`src/rtl/cipher_mem_sequencer.sv`:
```
// cipher_mem_sequencer
//   Top-level controller between three byte-wide single-port RAMs (key,
//   plaintext, ciphertext) and a 64-bit block-cipher core. On an accepted
//   start it reads the 128-bit key once. For each block it then reads 8
//   plaintext bytes, launches the core, waits for the result under a watchdog
//   and writes the 8 result bytes back to the ciphertext RAM.
//
//   Ports
//     clk, rst_n           system clock, asynchronous active-low reset
//     start_i              job request, sampled only in IDLE
//     num_blocks_i         block count, latched on start and clamped to 2^(ADDR_W-3)
//     busy_o / done_o      job in progress / one-cycle end-of-job pulse
//     error_o              watchdog abort flag, held until the next accepted start
//     key_addr_o/key_dout_i  key RAM read port (1-cycle read latency)
//     pt_addr_o/pt_dout_i    plaintext RAM read port (1-cycle read latency)
//     ct_addr_o/ct_we_o/ct_din_o  ciphertext RAM write port
//     core_key_o/core_block_o/core_start_o  cipher core launch interface
//     core_done_i/core_result_i             cipher core result interface
//
//   state     | meaning
//   ----------+---------------------------------------------------------------
//   IDLE      | waiting for start_i
//   LOAD_KEY  | 17 cycles: key_addr 0..15, key bytes captured one cycle later
//   LOAD_PT   | 9 cycles: pt_addr 8i..8i+7, plaintext captured one cycle later
//   START     | core_start pulse, watchdog armed
//   WAIT_CORE | waiting for core_done; watchdog expiry aborts the job
//   WRITE_CT  | 8 cycles writing result bytes to ct_addr 8i..8i+7
//   FINISH    | done pulse, back to IDLE
module cipher_mem_sequencer #(
    parameter int ADDR_W  = 8,
    parameter int TIMEOUT = 1024
) (
    input  logic              clk,
    input  logic              rst_n,
    input  logic              start_i,
    input  logic [ADDR_W-3:0] num_blocks_i,
    output logic              busy_o,
    output logic              done_o,
    output logic              error_o,
    output logic [ADDR_W-1:0] key_addr_o,
    input  logic [7:0]        key_dout_i,
    output logic [ADDR_W-1:0] pt_addr_o,
    input  logic [7:0]        pt_dout_i,
    output logic [ADDR_W-1:0] ct_addr_o,
    output logic              ct_we_o,
    output logic [7:0]        ct_din_o,
    output logic [127:0]      core_key_o,
    output logic [63:0]       core_block_o,
    output logic              core_start_o,
    input  logic              core_done_i,
    input  logic [63:0]       core_result_i
);

    localparam int NB_W = ADDR_W - 2;
    localparam logic [NB_W-1:0] NB_MAX = NB_W'(2 ** (ADDR_W - 3));
    localparam int WD_W = $clog2(TIMEOUT);
    // Watchdog counts down from TIMEOUT-1 so that exactly TIMEOUT cycles are
    // spent in WAIT_CORE before the abort.
    localparam logic [WD_W-1:0] WD_LOAD = WD_W'(TIMEOUT - 1);

    typedef enum logic [2:0] {
        IDLE,
        LOAD_KEY,
        LOAD_PT,
        START,
        WAIT_CORE,
        WRITE_CT,
        FINISH
    } state_t;

    state_t            state_q;
    logic [4:0]        cnt_q;
    logic [WD_W-1:0]   wd_q;
    logic [NB_W-1:0]   nblk_q;
    logic [NB_W-1:0]   blk_q;
    logic [63:0]       res_q;

    logic              busy_q;
    logic              done_q;
    logic              error_q;
    logic [ADDR_W-1:0] key_addr_q;
    logic [ADDR_W-1:0] pt_addr_q;
    logic [ADDR_W-1:0] ct_addr_q;
    logic              ct_we_q;
    logic [7:0]        ct_din_q;
    logic [127:0]      key_q;
    logic [63:0]       block_q;
    logic              core_start_q;

    logic [NB_W-1:0]   nblk_d;
    logic [NB_W-1:0]   blk_nxt;
    logic              blk_last;
    logic [ADDR_W-1:0] blk_base;
    logic [ADDR_W-1:0] nxt_base;

    always_comb begin
        nblk_d = num_blocks_i;
        if (num_blocks_i > NB_MAX) begin
            nblk_d = NB_MAX;
        end
    end

    assign blk_nxt  = blk_q + 1'b1;
    assign blk_last = (blk_nxt >= nblk_q);
    assign blk_base = {blk_q[ADDR_W-4:0], 3'b000};
    assign nxt_base = {blk_nxt[ADDR_W-4:0], 3'b000};

    always_ff @(posedge clk or negedge rst_n) begin
        if (!rst_n) begin
            state_q      <= IDLE;
            cnt_q        <= '0;
            wd_q         <= '0;
            nblk_q       <= '0;
            blk_q        <= '0;
            res_q        <= '0;
            busy_q       <= 1'b0;
            done_q       <= 1'b0;
            error_q      <= 1'b0;
            key_addr_q   <= '0;
            pt_addr_q    <= '0;
            ct_addr_q    <= '0;
            ct_we_q      <= 1'b0;
            ct_din_q     <= '0;
            key_q        <= '0;
            block_q      <= '0;
            core_start_q <= 1'b0;
        end else begin
            core_start_q <= 1'b0;
            done_q       <= 1'b0;
            case (state_q)
                IDLE: begin
                    if (start_i) begin
                        error_q <= 1'b0;
                        nblk_q  <= nblk_d;
                        blk_q   <= '0;
                        if (nblk_d == '0) begin
                            done_q  <= 1'b1;
                            state_q <= FINISH;
                        end else begin
                            busy_q     <= 1'b1;
                            cnt_q      <= 5'd16;
                            key_addr_q <= '0;
                            state_q    <= LOAD_KEY;
                        end
                    end
                end
                // cnt_q runs 16..0; the first cycle has no data yet and the
                // address stops advancing once byte 15 has been requested.
                LOAD_KEY: begin
                    if (cnt_q != 5'd16) begin
                        key_q <= {key_q[119:0], key_dout_i};
                    end
                    if (cnt_q > 5'd1) begin
                        key_addr_q <= key_addr_q + 1'b1;
                    end
                    if (cnt_q == '0) begin
                        cnt_q     <= 5'd8;
                        pt_addr_q <= '0;
                        state_q   <= LOAD_PT;
                    end else begin
                        cnt_q <= cnt_q - 1'b1;
                    end
                end
                LOAD_PT: begin
                    if (cnt_q != 5'd8) begin
                        block_q <= {block_q[55:0], pt_dout_i};
                    end
                    if (cnt_q > 5'd1) begin
                        pt_addr_q <= pt_addr_q + 1'b1;
                    end
                    if (cnt_q == '0) begin
                        core_start_q <= 1'b1;
                        wd_q         <= WD_LOAD;
                        state_q      <= START;
                    end else begin
                        cnt_q <= cnt_q - 1'b1;
                    end
                end
                START: begin
                    state_q <= WAIT_CORE;
                end
                WAIT_CORE: begin
                    if (core_done_i) begin
                        ct_we_q   <= 1'b1;
                        ct_addr_q <= blk_base;
                        ct_din_q  <= core_result_i[63:56];
                        res_q     <= {core_result_i[55:0], 8'h00};
                        cnt_q     <= 5'd7;
                        state_q   <= WRITE_CT;
                    end else if (wd_q == '0) begin
                        error_q <= 1'b1;
                        busy_q  <= 1'b0;
                        done_q  <= 1'b1;
                        state_q <= FINISH;
                    end else begin
                        wd_q <= wd_q - 1'b1;
                    end
                end
                WRITE_CT: begin
                    if (cnt_q == '0) begin
                        ct_we_q <= 1'b0;
                        if (blk_last) begin
                            busy_q  <= 1'b0;
                            done_q  <= 1'b1;
                            state_q <= FINISH;
                        end else begin
                            blk_q     <= blk_nxt;
                            pt_addr_q <= nxt_base;
                            cnt_q     <= 5'd8;
                            state_q   <= LOAD_PT;
                        end
                    end else begin
                        cnt_q     <= cnt_q - 1'b1;
                        ct_addr_q <= ct_addr_q + 1'b1;
                        ct_din_q  <= res_q[63:56];
                        res_q     <= {res_q[55:0], 8'h00};
                    end
                end
                FINISH: begin
                    state_q <= IDLE;
                end
                default: begin
                    state_q <= IDLE;
                end
            endcase
        end
    end

    assign busy_o       = busy_q;
    assign done_o       = done_q;
    assign error_o      = error_q;
    assign key_addr_o   = key_addr_q;
    assign pt_addr_o    = pt_addr_q;
    assign ct_addr_o    = ct_addr_q;
    assign ct_we_o      = ct_we_q;
    assign ct_din_o     = ct_din_q;
    assign core_key_o   = key_q;
    assign core_block_o = block_q;
    assign core_start_o = core_start_q;

endmodule

```
`config.mk`:
```
export PLATFORM = asap7
export DESIGN_NAME = cipher_mem_sequencer
export DESIGN_NICKNAME = d
export VERILOG_FILES = /design/src/rtl/cipher_mem_sequencer.sv
export SDC_FILE = /design/constraint.sdc
export NUM_CORES = 1
export LEC_CHECK = 0
export BUFFER_PORTS_ARGS = -buffer_cell BUFx2_ASAP7_75t_R
export CAP_MARGIN = 40
export CORE_ASPECT_RATIO = 0.75
export CORE_UTILIZATION = 60
export CORNER = TC
export CTS_BUF_LIST = BUFx4_ASAP7_75t_R
export DETAILED_ROUTE_END_ITERATION = 16
export GPL_TIMING_DRIVEN = 0
export HOLD_SLACK_MARGIN = 6.0
export PLACE_DENSITY = 0.95
export RECOVER_POWER = 100
export REMOVE_ABC_BUFFERS = 1
export SLEW_MARGIN = 20
export SYNTH_ARGS = -nofsm -noshare
export SYNTH_HDL_FRONTEND = slang
export SYNTH_SLANG_ARGS = --single-unit
```
`constraint.sdc`:
```
# times in ps, capacitances in fF
create_clock -name clk -period 521 [get_ports clk]
set_input_delay 0 -clock clk [delete_from_list [all_inputs] [get_ports clk]]
set_output_delay 0 -clock clk [all_outputs]
set_load 2 [all_outputs]
```
# == Yosys cells after proc, flatten, opt, wreduce, memory -nomap -nowiden ==
# Cells that the tools add are included.
# word_totals
word_cells,142
ff_bits,323
# classes
eq_ne,24
reduce_logical,25
n_addsub,6
order_cmp,3
n_mux,67
# op_table
op,n
2-to-1 mux 64 bit,2
case mux 64 bit (2 select lines),1
2-to-1 mux 8 bit,11
case mux 8 bit (2 select lines),3
2-to-1 mux 5 bit,7
2-to-1 mux 10 bit,3
inequality test 2 bit (second input constant),15
case mux 5 bit (5 select lines),1
adder 8 x 1 -> 8 bit (second input constant),3
2-to-1 mux 3 bit,8
2-to-1 mux 6 bit,4
case mux 8 bit (3 select lines),1
case mux 10 bit (2 select lines),1
2-to-1 mux 1 bit,19
case mux 3 bit (6 select lines),1
AND reduction 4 bit,4
case mux 6 bit (2 select lines),1
logical NOT 10 bit,1
AND reduction 5 bit,2
nonzero test 2 bit,5
subtractor 10 x 1 -> 10 bit (second input constant),1
AND reduction 7 bit,1
adder 6 x 1 -> 6 bit (second input constant),1
equality test 3 x 2 -> 1 bit (second input constant),2
other kinds (19),27

# == Longest topological paths before layout ==
# Gate-level depths: netlist of the first run.
# depth
ltp_word,6
ltp_mapped,9
depth_no_buf,7

# == Worst setup path after synthesis of the first run ==
# No wires, ideal clock.
# synth_path
path_kind,register -> register
start,reg blk_q[2]
end,reg pt_addr_q[2] (netlist: pt_addr_o[2])
setup_ps,27.8
path_slack_ps,169.5
arrival_time_ps,323.8
required_time_ps,493.2
path_stages_with_launch,10
cell_sequence,DFFASRHQNx1 -> BUFx6f -> OR5x1 -> XNOR2x1 -> AO21x1 -> OR3x1 -> AO21x2 -> BUFx6f -> OA211x2 -> OAI21x1
# synth_between
elab_chain_cells,4
# synth_lines
element,line_no,rtl
start: declaration,75,logic [NB_W-1:0] blk_q;
start signal: assignment,207,blk_q <= blk_nxt;
adder 6 x 1 -> 6 bit,103,assign blk_nxt = blk_q + 1'b1;
>= comparator 6 bit,104,assign blk_last = (blk_nxt >= nblk_q);
inequality test 2 bit (no source line),--,
AND reduction 5 bit (no source line),--,
end signal: assignment,169,pt_addr_q <= pt_addr_q + 1'b1;
end signal: assignment,208,pt_addr_q <= nxt_base;
end: declaration,82,logic [ADDR_W-1:0] pt_addr_q;
# No other way between the ends.
# A chain may end at the register's enable or synchronous reset.

# == Worst setup path after layout of the first run ==
# layout_path
start,reg state_q[0]
end,reg key_q[90] (netlist: core_key_o[90])
# layout_between
elab_chain_cells,2
# layout_lines
element,line_no,rtl
start: declaration,71,state_t state_q;
start signal: assignment,110,state_q <= IDLE;
start signal: assignment,138,state_q <= FINISH;
start signal: assignment,143,state_q <= LOAD_KEY;
equality test 3 x 1 -> 1 bit,130,case (state_q)
AND reduction 2 bit (no source line),--,
end signal: assignment,151,"key_q <= {key_q[119:0], key_dout_i};"
end: declaration,86,logic [127:0] key_q;
# No other way between the ends.

==> flow_summary.toml, run 1 <==
[drt]
vias = 20300
wl_m3_um = 3490
wl_um = 6850
drt-m2-wl_um = 1610
wl_per_cell_um = 2.48
antenna_violating_nets_post_route = 0
vias_per_cell = 7.36
drcViolationCount = 0
wl_m4_um = 998
drtIter0Drc = 771
drtPass1Iterations = 4

[pwr]
power.switching_mw = 1.56
finalPower_mw = 3.93
swShare_pct = 39.8
p_int_mw = 2.37
p_leak_nw = 241
clkPwrFrac_pct = 13.2
p_seq_share_pct = 35.4
powerDensity_nw_per_um2 = 12900
peakVddDrop_uv = 6770
combPwrFrac_pct = 51.4

[sta]
slew_violations = 233
tns_ps = 0
worst_pin_slew_ps = 422
finalCritPeriodShare_pct = 98.2
grt_setup_unrepaired = "false"
period_minus_slack_ps = 512
skew_ps = 10.4
maxSlewHeadroom_pct = -31.9
clock.fmax_ghz = 1.95
setup_slack_ps = 9.49
setup_violations = 0
final-hold-violation-count = 0

[finish]
final_area_sq_um = 304
fin_util_pct = 83.1
final_cell_mix = "BUFx2 (775), DFFASRHQNx1 (315), TIEHIx1 (315), INVx1 (270), OA21x2 (202)"
area_growth_pct = 36.3
final_common_cell = "BUFx2"
num_antenna_cells = 0
nNetsFinal = 2699
drive_above_1_share_pct = 45.9
nFillCells = 1219

[synthesis]
yosys_warnings = 1
synth_xor_xnor_area_share_pct = 0.660
ys_seq_area_share_pct = 53.6
synth.area.top_cells = "DFFASRHQNx1 (54%), OA21x2 (9.2%), NAND2x1 (7.7%)"
synth_comb_area_leader = "compound AO/OA/AOI/OAI gates"
syn_area_sq_um = 223
synth_cells = 1524
synth_compound_area_share_pct = 22.5
synth-seq-cells = 315
synth_top_area_share_pct = 53.6
synth-simple-area-share_pct = 14.9
synthAdderAreaFrac_pct = 0
synth.largest_area_cell = "DFFASRHQNx1"
synth.distinct_cells = 36
avgSynthCellArea_sq_um = 0.146

[grt]
grt_pass1_wl_um = 10200
grt.total_usage_pct = 18.0
grt_pass1_vias = 19000
overflow = 0
grt_start_max_net_pins = 83

[floorplanning]
core_area_sq_um = 366
num_rows = 61
dieArea_sq_um = 453
die_h_um = 18.7
initial_core_util_pct = 61.0
top_level_ports = 319
fp.dieW_um = 24.3

[clock_tree]
cts_tree = "done"
numCtsBuffers = 51
clockBufferDepth = 3
clockRootBuffer = "BUFx4"
worstSkewPairLatency_ps = 104
clock-sinks = 315
cts.clk_slew.worst_paths_ps = 21
htree_levels = 2

[worst_setup_path]
cpPeakStageDelay_ps = 88
arrival_ps = 590
end_kind = "flip-flop"
criticalPathCategory = "reg -> reg"
crit_chain = "INVx1 -> AND3x2 -> OA21x2 -> BUFx12 -> BUFx16f -> BUFx16f -> BUFx2 -> BUFx3 -> OA21x2"
crit_fanout = 26
start_kind = "flip-flop"
slowest_stage = "DFFASRHQNx1"
cp_data_required_time_ps = 600

[placed_design]
dp_slack_ps = 13.9
postPlaceCellArea_sq_um = 266
gp_congestion = 0.559
port_buffers = 318
post-dp-hpwl_um = 3600

[run_status]
failed_checks = "slew limit"
status = "finished with violations"

[worst_hold_path]
hp-class = "in -> reg"

[flow_run]
maxCapViolCount = 0
metal layers:
layer	global-route usage [%]	share of wire, %	up-vias
M1	-	-	6817
M2	33.4	23	10400
M3	38.9	51	2431
M4	5.13	15	604
M5	10.2	9.8	30
M6	0.189	0.23	22
M7	1.45	0.93	-
final timing paths:
check / start / endpoint / slack, ps / cells after the start
worst max-delay path: state_q[0] / core_key_o[90] / 9 / 9
worst min-delay path: core_result_i[23] / res_q[31] / 8 / 8
worst max register to register: state_q[0] / core_key_o[90] / 9 / 9
worst min register to register: wd_q[9] / wd_q[9] / 60 / 1
max in group asynchronous: rst_n / res_q[9] / 87 / 8
min in group asynchronous: rst_n / core_block_o[56] / 10 / 6
state kept, by name (all words and copies together) (netlist names), 8 cells and up:
| signal | count |
|---|---|
| core_block_o | 64 |
| ct_addr_o | 8 |
| res_q | 56 |
| ct_din_o | 8 |
| key_addr_o | 8 |
| pt_addr_o | 8 |
| wd_q | 10 |
| core_key_o | 128 |
per-stage QoR:
stage                     std cells  hold WS (ps)
after floorplan                1746         -21.2
after global placement         2186          27.6
after detailed placement       2225          10.7
after CTS                      2754          6.05
after global routing           2758          4.97
final                          2758          8.05
cells by family (layout without fill, tap and decap cells):
kind of cell    after synthesis  in the layout
simple gates                374            374
compound gates              463            464
flops                       315            315
buf+inv                     362           1159
xor+xnor                      9              9
other cells                   1            315
cell type report:
class | instances | area (sq um) | share of cell area, %
inverter | 270 | 11.8 | 3.89
clock buffer | 73 | 7.45 | 2.45
multi-input combinational | 847 | 84.6 | 27.8
timing repair buffer | 809 | 62.9 | 20.7
clock inverter | 7 | 0.423 | 0.139
sequential | 315 | 119 | 39.3
tap | 122 | 3.56 | 1.17
tie | 315 | 13.8 | 4.53
Yosys cell counts:
master	instances
AOI221x1	1
AO221x1	4
OA211x2	68
NAND2x1	197
AND2x2	32
OA33x2	1
NOR2x2	1
OR2x2	9
BUFx3	2
INVx1	270
OAI21x1	25
AOI21x1	68
AOI211x1	1
XNOR2x1	2
OA21x2	201
AO22x1	4
OR3x1	75
NOR2x1	14
NAND2x2	1
BUFx4f	1
AND3x1	33
TIEHIx1	1
OR5x1	3
AND5x2	1
BUFx6f	2
BUFx2	87
AO32x1	15
OAI22x1	8
DFFASRHQNx1	315
XNOR2x2	4
AO21x2	1
XOR2x2	3
AND4x1	5
OR4x1	3
AOI22x1	6
AO21x1	60
repair_timing:
item,4_1_cts,5_1_grt
hold buffers,449,1
setup endpoints to repair,0,13
endpoints found under the hold margin,369,1
setup buffers,0,2
gates resized for setup,0,1
power by group through the flow:
stage          logic [mW]  registers, mW  clock network (mW)
3_3_place_gp         1.63           1.38                   0
5_1_grt              2.08           1.40               0.537
3_5_place_dp         1.76           1.39                   0
4_1_cts              1.97           1.37               0.500
2_1_floorplan        1.26           1.34                   0
6_report             2.02           1.39               0.518
critical path: cells and delay by family, from the launching register on:
kind / cells / cell delay [ps]
buffers and inverters: 6 / 248
DFF: 1 / 88
AOI/OAI and AO/OA: 2 / 76
and+or+nand+nor: 1 / 53
Power figures use the tool's default switching activity.
==> run 2: changes to the inputs <==
SETUP_SLACK_MARGIN = 40.0   (was not set)
==> flow_summary.toml, run 2 (synthesized netlist as in run 1, its figures left out) <==
[worst_setup_path]
arrival_ps = 588
crit_fanout = 33
start_kind = "flip-flop"
criticalPathCategory = "reg -> reg"
end_kind = "flip-flop"
cp_data_required_time_ps = 602

[sta]
clock.fmax_ghz = 1.97
period_minus_slack_ps = 507
final-hold-violation-count = 0
slew_violations = 233
skew_ps = 10.4
setup_violations = 0
worst_pin_slew_ps = 433
grt_setup_unrepaired = "false"
finalCritPeriodShare_pct = 97.4
maxSlewHeadroom_pct = -35.2

[placed_design]
post-dp-hpwl_um = 3600
gp_congestion = 0.559
dp_cells = 2225
port_buffers = 318

[drt]
routed.top_layer = "M7"
drtPass1Iterations = 6
wl_um = 6880
wl_per_cell_um = 2.49
antenna_violating_nets_post_route = 0
wl_m3_um = 3510
drcViolationCount = 0
wl_m4_um = 1010
vias_per_cell = 7.36
drtIter0Drc = 621
drt-m2-wl_um = 1620
vias = 20300

[finish]
final_cell_mix = "BUFx2 (779), DFFASRHQNx1 (315), TIEHIx1 (315), INVx1 (270), OA21x2 (202)"
register_area_sq_um = 119
final_cells = 2760
drive_above_1_share_pct = 45.9
nNetsFinal = 2701
largest_reg_flops = 128
num_antenna_cells = 0
multi_input_area_sq_um = 84.7
area_growth_pct = 36.4
fin_util_pct = 83.2
final_common_cell = "BUFx2"
nFillCells = 1266

[clock_tree]
cts.clk_slew.worst_paths_ps = 22
worstSkewPairLatency_ps = 103
htree_levels = 2
clock-sinks = 315
cts_tree = "done"
numCtsBuffers = 51
clockBufferDepth = 3
clockRootBuffer = "BUFx4"

[grt]
grt_pass1_vias = 19100
grt.total_usage_pct = 18.1
grt_pass1_wl_um = 10300
overflow = 0
grt_start_max_net_pins = 83

[floorplanning]
core_area_sq_um = 366
die_h_um = 18.7
initial_core_util_pct = 61.0
fp.dieW_um = 24.3
dieArea_sq_um = 453
top_level_ports = 319
num_rows = 61

[run_status]
failed_checks = "slew limit"
status = "finished with violations"

[flow_run]
maxCapViolCount = 0

[worst_hold_path]
hp-class = "in -> async"

[pwr]
peakVddDrop_uv = 6750
powerDensity_nw_per_um2 = 12900
p_leak_nw = 241
==> run 2: final timing paths <==
kind / end / cells after the start / slack, ps / startpoint
hold reg to reg: wd_q[9] / 1 / 60 / wd_q[9]
min in group clk: res_q[51] / 8 / 11 / core_result_i[43]
setup reg to reg: res_q[32] / 9 / 14 / state_q[2]
max in group asynchronous: nblk_q[1] / 8 / 87 / rst_n
setup / recovery: res_q[32] / 9 / 14 / state_q[2]
hold / removal: core_block_o[56] / 6 / 11 / rst_n
==> run 2: routing by layer <==
layer | global-route usage (%) | vias to the layer above
M3 | 39.3 | 2392
M6 | 0.0676 | 16
M7 | 0.920 | -
M1 | - | 6822
M2 | 33.7 | 10500
M5 | 10.5 | 18
M4 | 5.05 | 562
==> run 2: area by class of cell <==
class | instances | area share, %
Multi-Input combinational cell | 847 | 27.8
Tap cell | 122 | 1.17
Tie cell | 315 | 4.53
Clock buffer | 73 | 2.45
Inverter | 270 | 3.88
Timing Repair Buffer | 811 | 20.7
Clock inverter | 7 | 0.139
Sequential cell | 315 | 39.3
==> run 2: critical path: stages (launching register included) <==
cell and delay [ps]:
DFFASRHQNx1 97, INVx1 37, AND3x1 72, AND2x2 50, AO21x2 67, BUFx12f 41, OA211x2 45, BUFx2 22
AOI21x1 13, BUFx2 20
==> run 2: repair_timing <==
| action | in CTS | in global routing |
|---|---|---|
| gates cloned | 1 | 0 |
| endpoints found under the hold margin | 369 | 2 |
| hold buffers | 449 | 2 |
| setup endpoints to repair | 21 | 45 |
| resized for setup | 1 | 2 |
| setup buffers | 2 | 1 |
==> run 2: through the flow <==
| step | setup slack [ps] | TNS [ps] | instance area, sq um | power, mW | hold slack [ps] |
|---|---|---|---|---|---|
| floorplan | -294 | -43832 | 230 | 2.60 | -21.2 |
| global placement | -398 | -83642 | 257 | 3.01 | 27.6 |
| detailed placement | 13.9 | 0 | 266 | 3.15 | 10.7 |
| CTS | 39.3 | 0 | 307 | 3.84 | 6.05 |
| global route | 22.3 | 0 | 304 | 4.03 | 8.18 |
| finish | 13.7 | 0 | 304 | 3.93 | 11.4 |
==> run 2: power breakdown <==
part           switching (mW)  internal [mW]  leakage (nW)
clock network           0.265          0.251          9.10
logic                    1.07          0.960           172
registers               0.232           1.16          59.2
==> run 3: changes to the inputs <==
CELL_PAD_IN_SITES_DETAIL_PLACEMENT = 1   (was not set)
CELL_PAD_IN_SITES_GLOBAL_PLACEMENT = 2   (was not set)
CORE_UTILIZATION = 42   (was 60)
==> flow_summary.toml, run 3 (synthesized netlist as in run 1, its figures left out) <==
[worst_setup_path]
end_kind = "flip-flop"
cpPeakStageDelay_ps = 104
crit_chain = "INVx1 -> OR3x1 -> BUFx2 -> OR3x1 -> AO21x1 -> NAND2x1 -> AO32x1"
slowest_stage = "DFFASRHQNx1"
criticalPathCategory = "reg -> reg"
crit_path_frequent_cell = "OR3x1"
arrival_ps = 572
crit_fanout = 15
start_kind = "flip-flop"
cp_data_required_time_ps = 604
reg2reg_slack_ps = 32

[drt]
drtIter0Drc = 453
wl_um = 6900
vias_per_cell = 6.87
drcViolationCount = 0
antenna_violating_nets_post_route = 0
drtPass1Iterations = 4
wl_per_cell_um = 2.44
vias = 19500

[pwr]
powerDensity_nw_per_um2 = 12800
p_leak_nw = 240
peakVddDrop_uv = 3900

[finish]
drive_above_1_share_pct = 46.2
final_cells = 2830
nNetsFinal = 2710
final_common_cell = "BUFx2"
num_antenna_cells = 0
final_cell_mix = "BUFx2 (791), DFFASRHQNx1 (315), TIEHIx1 (315), INVx1 (270), OA21x2 (201)"
final_area_sq_um = 306
nFillCells = 3970
fin_util_pct = 58.5
area_growth_pct = 37.4
largest_reg_flops = 128

[run_status]
failed_checks = "slew limit"
status = "finished with violations"

[floorplanning]
num_rows = 73
dieArea_sq_um = 628
top_level_ports = 319
fp.dieW_um = 28.6
die_h_um = 22.0
initial_core_util_pct = 42.6
core_area_sq_um = 524

[sta]
finalCritPeriodShare_pct = 93.8
worst_pin_slew_ps = 403
maxSlewHeadroom_pct = -26.0
clock.fmax_ghz = 2.05
grt_setup_unrepaired = "false"
skew_ps = 8.79
slew_violations = 290
final-hold-violation-count = 0
period_minus_slack_ps = 489
setup_violations = 0

[worst_hold_path]
hp-class = "in -> reg"

[placed_design]
post-dp-hpwl_um = 3920
gp_congestion = 0.556
dp_cells = 2288
postPlaceCellArea_sq_um = 268
port_buffers = 318

[grt]
grt_pass1_wl_um = 10500
grt_start_max_net_pins = 80
overflow = 0
grt.total_usage_pct = 13.1
grt_pass1_vias = 18700

[flow_run]
maxCapViolCount = 0

[clock_tree]
clock-sinks = 315
worstSkewPairLatency_ps = 105
cts.clk_slew.worst_paths_ps = 19
numCtsBuffers = 54
htree_levels = 2
cts_tree = "done"
clockRootBuffer = "BUFx4"
clockBufferDepth = 3
==> run 3: changes by cell type in the layout (fill, tap and decap cells not counted), sizes merged <==
| cell | before | now |
|---|---|---|
| BUF | 884 | 899 |
| INV | 277 | 272 |
| OA21 | 202 | 201 |
==> run 3: path summary, 6_finish.rpt <==
path / start / endpoint / cells after the start
max: state_q[1] / blk_q[5] / 7
min: num_blocks_i[0] / nblk_q[0] / 8
max reg2reg: state_q[1] / blk_q[5] / 7
min reg2reg: pt_addr_o[7] / pt_addr_o[7] / 1
max in group asynchronous: rst_n / wd_q[6] / 9
min in group asynchronous: rst_n / core_key_o[80] / 7
==> run 3: routing by layer <==
layer	global-route usage [%]	vias to the layer above	routed length [um]
M7	0	-	0
M6	0	0	0
M5	4.09	2	353
M4	3.76	354	710
M3	29.0	1446	3650
M2	26.6	10800	2180
M1	-	6837	-
==> run 3: where the power goes <==
part,switching [mW],total [mW],internal [mW]
sequential,0.228,1.38,1.16
combinational,1.04,1.99,0.948
clock,0.258,0.534,0.275
==> run 3: final cells by class <==
type / instances / area [sq um] / share of cell area [%]
clock buffers: 81 / 8.27 / 2.70
clock inverters: 2 / 0.117 / 0.0381
tie cells: 315 / 13.8 / 4.50
flip-flops and latches: 315 / 119 / 39.0
inverters: 270 / 11.8 / 3.85
multi-input cells: 846 / 84.6 / 27.6
repair buffers: 818 / 63.1 / 20.6
well taps: 183 / 5.34 / 1.74
==> run 3: per-stage QoR <==
step | TNS (ps) | power [mW] | setup slack (ps) | hold slack, ps
4_1_cts | 0 | 3.89 | 42.9 | 7.32
6_report | 0 | 3.91 | 32.3 | 17.3
5_1_grt | 0 | 4.04 | 23.3 | 8.36
3_3_place_gp | -98031 | 3.00 | -427 | 27.8
3_5_place_dp | 0 | 3.18 | 51.6 | 7.97
2_1_floorplan | -43832 | 2.60 | -294 | -21.2
==> run 3: timing repair <==
action,4_1_cts,5_1_grt
hold buffers,458,0
endpoints found under the hold margin,395,0
setup buffers,0,1
resized for setup,0,2
setup endpoints to repair,0,42
==> run 3: critical path, delay by kind of cell, from the launching register on <==
family | cells | cell delay, ps
buffers and inverters | 2 | 86
flip-flops | 1 | 104
AO/OA/AOI/OAI | 2 | 99
AND/OR/NAND/NOR | 3 | 173
